[src/rtl/keccak_lane_if.sv]
// Lane-stream bundle between a block source, the lane transmitter and the
// serial-in state loader.
interface keccak_lane_if #(
   parameter int LANE_W    = 64,
   parameter int NUM_LANES = 25,
   parameter int IDX_W     = 5
);
   logic [LANE_W*NUM_LANES-1:0] blk_in;
   logic                        blk_valid;
   logic                        blk_ready;
   logic [LANE_W-1:0]           lane_out;
   logic                        lane_valid;
   logic                        lane_ready;
   logic [IDX_W-1:0]            lane_idx;
   logic                        lane_first;
   logic                        lane_last;
   logic                        busy;

   modport master (
      input  blk_in, blk_valid, lane_ready,
      output blk_ready, lane_out, lane_valid, lane_idx, lane_first, lane_last, busy
   );

   modport slave (
      output blk_in, blk_valid, lane_ready,
      input  blk_ready, lane_out, lane_valid, lane_idx, lane_first, lane_last, busy
   );
endinterface

[src/rtl/keccak_lane_tx.sv]
// Lane transmitter: captures a 1600-bit block and streams it as 25 lanes,
// lane 0 first, then holds an idle gap while the permutation runs.
module keccak_lane_tx #(
   parameter int LANE_W     = 64,
   parameter int NUM_LANES  = 25,
   parameter int IDX_W      = 5,
   parameter int GAP_CYCLES = 24
) (
   input  logic          clk,
   input  logic          rst,
   keccak_lane_if.master bus
);
   localparam int BLK_W = LANE_W * NUM_LANES;
   localparam int GAP_W = (GAP_CYCLES > 1) ? $clog2(GAP_CYCLES + 1) : 1;
   localparam logic [IDX_W-1:0] LAST_IDX = IDX_W'(NUM_LANES - 1);
   localparam logic [GAP_W-1:0] GAP_LOAD = GAP_W'(GAP_CYCLES);

   typedef enum logic [1:0] {
      IDLE = 2'd0,
      SEND = 2'd1,
      GAP  = 2'd2
   } state_t;

   state_t            state_r;
   state_t            state_s;
   logic [BLK_W-1:0]  shreg_r;
   logic [IDX_W-1:0]  lane_cnt_r;
   logic [GAP_W-1:0]  gap_cnt_r;
   logic              blk_fire_s;
   logic              lane_fire_s;
   logic              last_fire_s;
   logic              send_s;

   // State register.
   always_ff @(posedge clk or posedge rst) begin
      if (rst) begin
         state_r <= IDLE;
      end else begin
         state_r <= state_s;
      end
   end

   // Next-state decode and handshake strobes.
   always_comb begin
      state_s     = state_r;
      blk_fire_s  = 1'b0;
      lane_fire_s = 1'b0;
      last_fire_s = 1'b0;
      case (state_r)
         IDLE: begin
            blk_fire_s = bus.blk_valid & ~rst;
            if (blk_fire_s) begin
               state_s = SEND;
            end else begin
               state_s = IDLE;
            end
         end
         SEND: begin
            lane_fire_s = bus.lane_ready;
            last_fire_s = bus.lane_ready & (lane_cnt_r == LAST_IDX);
            if (last_fire_s) begin
               // A zero gap returns straight to IDLE so blocks run back to back.
               if (GAP_CYCLES == 0) begin
                  state_s = IDLE;
               end else begin
                  state_s = GAP;
               end
            end else begin
               state_s = SEND;
            end
         end
         GAP: begin
            if (gap_cnt_r <= GAP_W'(1)) begin
               state_s = IDLE;
            end else begin
               state_s = GAP;
            end
         end
         default: begin
            state_s = IDLE;
         end
      endcase
   end

   // Block shift register and lane counter; the low lane is always the one on the wire.
   always_ff @(posedge clk or posedge rst) begin
      if (rst) begin
         shreg_r    <= {BLK_W{1'b0}};
         lane_cnt_r <= {IDX_W{1'b0}};
      end else if (blk_fire_s) begin
         shreg_r    <= bus.blk_in;
         lane_cnt_r <= {IDX_W{1'b0}};
      end else if (lane_fire_s) begin
         shreg_r <= shreg_r >> LANE_W;
         if (last_fire_s) begin
            lane_cnt_r <= {IDX_W{1'b0}};
         end else begin
            lane_cnt_r <= lane_cnt_r + IDX_W'(1);
         end
      end else begin
         shreg_r    <= shreg_r;
         lane_cnt_r <= lane_cnt_r;
      end
   end

   // Idle-gap down-counter.
   always_ff @(posedge clk or posedge rst) begin
      if (rst) begin
         gap_cnt_r <= {GAP_W{1'b0}};
      end else if (last_fire_s) begin
         gap_cnt_r <= GAP_LOAD;
      end else if ((state_r == GAP) && (gap_cnt_r != {GAP_W{1'b0}})) begin
         gap_cnt_r <= gap_cnt_r - GAP_W'(1);
      end else begin
         gap_cnt_r <= gap_cnt_r;
      end
   end

   assign send_s         = (state_r == SEND);
   assign bus.blk_ready  = (state_r == IDLE) & ~rst;
   assign bus.lane_valid = send_s;
   assign bus.lane_out   = send_s ? shreg_r[LANE_W-1:0] : {LANE_W{1'b0}};
   assign bus.lane_idx   = lane_cnt_r;
   assign bus.lane_first = send_s & (lane_cnt_r == {IDX_W{1'b0}});
   assign bus.lane_last  = send_s & (lane_cnt_r == LAST_IDX);
   assign bus.busy       = (state_r != IDLE);

endmodule

[src/flat_wrapper.sv]
// flat-port wrapper written by rule: the top's interface ports become plain ports
module keccak_lane_tx_flat 
#(
   parameter int LANE_W     = 64,
   parameter int NUM_LANES  = 25,
   parameter int IDX_W      = 5,
   parameter int GAP_CYCLES = 24
)
  (clk, rst, bus_blk_in, bus_blk_valid, bus_lane_ready, bus_blk_ready, bus_lane_out, bus_lane_valid, bus_lane_idx, bus_lane_first, bus_lane_last, bus_busy);
  keccak_lane_if #(.LANE_W(LANE_W), .NUM_LANES(NUM_LANES), .IDX_W(IDX_W)) bus_i ();
  input  logic clk;
  input  logic rst;
  input wire logic [$bits(bus_i.blk_in)-1:0] bus_blk_in;
  input wire logic [$bits(bus_i.blk_valid)-1:0] bus_blk_valid;
  input wire logic [$bits(bus_i.lane_ready)-1:0] bus_lane_ready;
  output wire logic [$bits(bus_i.blk_ready)-1:0] bus_blk_ready;
  output wire logic [$bits(bus_i.lane_out)-1:0] bus_lane_out;
  output wire logic [$bits(bus_i.lane_valid)-1:0] bus_lane_valid;
  output wire logic [$bits(bus_i.lane_idx)-1:0] bus_lane_idx;
  output wire logic [$bits(bus_i.lane_first)-1:0] bus_lane_first;
  output wire logic [$bits(bus_i.lane_last)-1:0] bus_lane_last;
  output wire logic [$bits(bus_i.busy)-1:0] bus_busy;
  assign bus_i.blk_in = bus_blk_in;
  assign bus_i.blk_valid = bus_blk_valid;
  assign bus_i.lane_ready = bus_lane_ready;
  assign bus_blk_ready = bus_i.blk_ready;
  assign bus_lane_out = bus_i.lane_out;
  assign bus_lane_valid = bus_i.lane_valid;
  assign bus_lane_idx = bus_i.lane_idx;
  assign bus_lane_first = bus_i.lane_first;
  assign bus_lane_last = bus_i.lane_last;
  assign bus_busy = bus_i.busy;
  keccak_lane_tx #(.LANE_W(LANE_W), .NUM_LANES(NUM_LANES), .IDX_W(IDX_W), .GAP_CYCLES(GAP_CYCLES)) u_core (.clk(clk), .rst(rst), .bus(bus_i));
endmodule
[config.mk]
export PLATFORM = asap7
export DESIGN_NAME = keccak_lane_tx_flat
export DESIGN_NICKNAME = d
export VERILOG_FILES = /design/src/rtl/keccak_lane_if.sv /design/src/rtl/keccak_lane_tx.sv /design/src/flat_wrapper.sv
export SDC_FILE = /design/constraint.sdc
export NUM_CORES = 2
export LEC_CHECK = 0
export ABC_CLOCK_PERIOD_IN_PS = 3930
export BUFFER_PORTS_ARGS = -buffer_cell BUFx4_ASAP7_75t_R
export CAP_MARGIN = 25
export CELL_PAD_IN_SITES_DETAIL_PLACEMENT = 0
export CELL_PAD_IN_SITES_GLOBAL_PLACEMENT = 1
export CORE_MARGIN = 0.5
export CORE_UTILIZATION = 40
export CORNER = TC
export CTS_CLUSTER_SIZE = 30
export DETAILED_ROUTE_END_ITERATION = 10
export GPL_ROUTABILITY_DRIVEN = 0
export PLACE_DENSITY = 0.74
export SLEW_MARGIN = 10
export SYNTH_ARGS = -nofsm -noshare
export SYNTH_HDL_FRONTEND = slang
export SYNTH_SLANG_ARGS = --single-unit
[constraint.sdc]
# times in ps, capacitances in fF
create_clock -name clk -period 3930 [get_ports clk]
set_input_delay 393 -clock clk [delete_from_list [all_inputs] [get_ports clk]]
set_output_delay 393 -clock clk [all_outputs]
set_load 1 [all_outputs]
==> flow_metrics.py <==
metrics = {
    "floorplanning": {
        "initial_core_util": 0.401,
        "dieArea_sq_um": 3340,
        "die-height_um": 57.8,
        "die_w_um": 57.8,
        "io_pins": 1678,
        "design.core.area_sq_um": 3220,
        "rows": 210,
    },
    "placement": {
        "placed_area_sq_um": 1480,
        "dp_slack_ps": 2743,
        "place_inst": 10600,
        "dp_hpwl_mm": 34.1,
        "portBuffers": 1677,
    },
    "routing": {
        "wl_m4_mm": 7.01,
        "vias_per_cell": 9.29,
        "drc_errors": 0,
        "num_vias": 100000,
        "dr.pass1.iters": 5,
        "wl_per_cell_um": 4.30,
        "finalWirelength_mm": 46.5,
        "antenna_left": 0,
        "drt-initial-drc-count": 3724,
        "dr_wl_m3_mm": 21.4,
        "drt-m2-wl_mm": 14.5,
    },
    "cells_and_area": {
        "layout_common_cells": "1676 x BUFx4, 1612 x DFFASRHQNx1, 1612 x TIEHIx1, 1540 x AND4x1, 1472 x AOI211x1",
        "area_growth_syn_to_layout_pct": 19.9,
        "antenna-diode-count": 0,
        "num-nets-final": 11700,
        "stdcell_count": 10800,
        "stdcell_area_sq_um": 1550,
        "final_common_cell": "BUFx4",
        "multi_input_area_sq_um": 590,
        "fin_util": 0.481,
        "drive_gt1_frac": 0.275,
        "fillers": 15400,
        "regArea_sq_um": 611,
    },
    "yosys": {
        "synth_async_sr_flop_share": 1.00,
        "synthFlopType": "DFFASRHQNx1",
        "synth_top_area_cell": "DFFASRHQNx1",
        "yosysTopAreaCellShare": 0.473,
        "synthCells": 7593,
        "synth.avg_cell_area_sq_um": 0.170,
        "synth_area_sq_um": 1290,
        "ys_types": 29,
        "synth_seq_cells": 1612,
        "yosys_warnings": 1,
        "synthTopCellsByArea": "DFFASRHQNx1 47%, AOI211x1 20%, AND4x1 12%",
        "yosysSeqAreaShare": 0.473,
    },
    "critical_path": {
        "critPathKind": "in2reg",
        "path_buf_inv": 7,
        "arrival_ps": 1254,
        "crit_slowest_cell": "BUFx3",
        "path_delay_family": "buffers and inverters",
        "r2r-end": "u_core.shreg_r[615]$_DFFE_PP0P_",
        "start_kind": "primary input",
        "r2r_slack_ps": 2999,
        "crit_fanout": 83,
        "cp_cell_sequence": "BUFx12 -> INVx2 -> OR3x4 -> BUFx10 -> BUFx3 -> BUFx3 -> BUFx6f -> BUFx6f -> AOI211x1 -> AO21x2",
        "crit_required_ps": 4032,
        "critPathMaxStageDelay_ps": 92,
        "r2r-start": "u_core.state_r[1]$_DFF_PP0_",
        "reg2reg_depth": 9,
        "end_kind": "flop",
    },
    "sta": {
        "period_share": 0.293,
        "tns_ps": 0,
        "rsz0062_at_grt": "false",
        "max_freq_mhz": 868,
        "post-route-min-period_ps": 1151,
        "slew_violations": 207,
        "relSlewSlack": -0.432,
        "finalSetupViolCount": 0,
        "holdWs_ps": 62.5,
        "worst_slew_pin_slew_ps": 458,
        "fin_skew_ps": 15.2,
        "setup_slack_ps": 2779,
        "finalHoldViolations": 0,
    },
    "status": {
        "status": "finished, violations left",
        "failed_checks": "slew limit",
    },
    "clock_tree": {
        "clockRootBuffer": "BUFx16f",
        "cts.path.max_buffers": 4,
        "ctsResizeCount": 0,
        "cts_setup_buffers": 0,
        "clkSinkCount": 1612,
        "htreeDepth": 3,
        "cts_buffers": 100,
        "cts_tree": "built",
        "hold_buffers": 0,
        "clock_latency_ps": 124,
        "clk_pin_slew_ps": 16,
    },
    "pwr": {
        "powerDensity_nw_per_um2": 1610,
        "ir_drop_mv": 0.664,
        "leakage_nw": 1020,
        "power_mw": 2.50,
    },
    "global_route": {
        "overflow": 0,
        "grt_max_degree": 229,
        "grt_pass1_vias": 88600,
        "grt_usage": 0.160,
        "grt_pass1_wl_mm": 63.7,
    },
    "worst_hold_path": {
        "holdPathEnd": "u_core.gap_cnt_r[4]$_DFFE_PP0P_",
        "holdPathStages": 1,
        "min_from": "u_core.gap_cnt_r[4]$_DFFE_PP0P_",
        "hold_class": "reg2reg",
    },
    "job": {
        "maxCapViolCount": 0,
    },
}
## logic make-up (layout without fill, tap and decap cells)
| kind of cell | after synthesis | in the layout | share of synthesized area |
|---|---|---|---|
| AO/OA/AOI/OAI | 3147 | 3147 | 0.324 |
| XOR/XNOR | 1 | 1 | 0.000124 |
| buffers and inverters | 1131 | 2104 | 0.0699 |
| flip-flops | 1612 | 1612 | 0.473 |
| other | 1 | 1612 | 0.0000339 |
| AND/OR/NAND/NOR | 1701 | 1701 | 0.133 |
## worst max-delay path by stage
stage                     cells after the start                         endpoint      startpoint
after floorplan                               7  u_core.shreg_r[340]$_DFFE_PP0P_             rst
after global placement                       10  u_core.shreg_r[607]$_DFFE_PP0P_  bus_lane_ready
after detailed placement                     10  u_core.shreg_r[615]$_DFFE_PP0P_  bus_lane_ready
after CTS                                    10  u_core.shreg_r[691]$_DFFE_PP0P_  bus_lane_ready
after global routing                         10  u_core.shreg_r[615]$_DFFE_PP0P_  bus_lane_ready
final                                        10  u_core.shreg_r[615]$_DFFE_PP0P_  bus_lane_ready
## flip-flops by register name, summed over array words and instances (netlist names)
| name | cells |
|---|---|
| u_core.state_r | 2 |
| u_core.gap_cnt_r | 5 |
| u_core.shreg_r | 1600 |
| u_core.bus.lane_idx | 5 |
## power breakdown
part	internal (mW)	total, mW	leakage, nW	switching [mW]
logic	0.517	0.992	632	0.474
clock network	0.286	0.477	83.9	0.191
registers	0.837	1.03	303	0.193
total	1.64	2.50	1020	0.859
## area by class of cell
type | count | area share
flip-flops and latches | 1612 | 0.395
multi-input cells | 4849 | 0.381
repair buffers | 1848 | 0.130
tie cells | 1612 | 0.0455
clock buffers | 141 | 0.0319
well taps | 632 | 0.0119
clock inverters | 37 | 0.00268
inverters | 78 | 0.00231
## cells in the mapped netlist, types with 64 or more instances
library cell	number
NOR2x1	65
AO32x1	64
BUFx2	760
AND4x1	1541
AND2x2	69
INVx1	76
BUFx4f	81
AO21x2	689
AOI21x1	65
AOI211x1	1472
BUFx3	169
AO21x1	850
DFFASRHQNx1	1612
## worst reg2reg max path: stages, from the launching register on
cell	delay, ps
DFFASRHQNx1	90
INVx1	39
OR3x4	95
BUFx10	80
BUFx3	108
BUFx3	110
BUFx6f	125
BUFx6f	116
AOI211x1	118
AO21x2	35
## layer usage
layer / track usage / vias to the layer above / share of wire
M2: 0.339 / 57600 / 0.31
M3: 0.301 / 8318 / 0.46
M7: 0 / - / 0
M5: 0.0718 / 34 / 0.075
M4: 0.0844 / 1402 / 0.15
M1: - / 33000 / -
M6: 0.00213 / 12 / 0.0016
No activity file was read; power rests on OpenSTA's default activity.
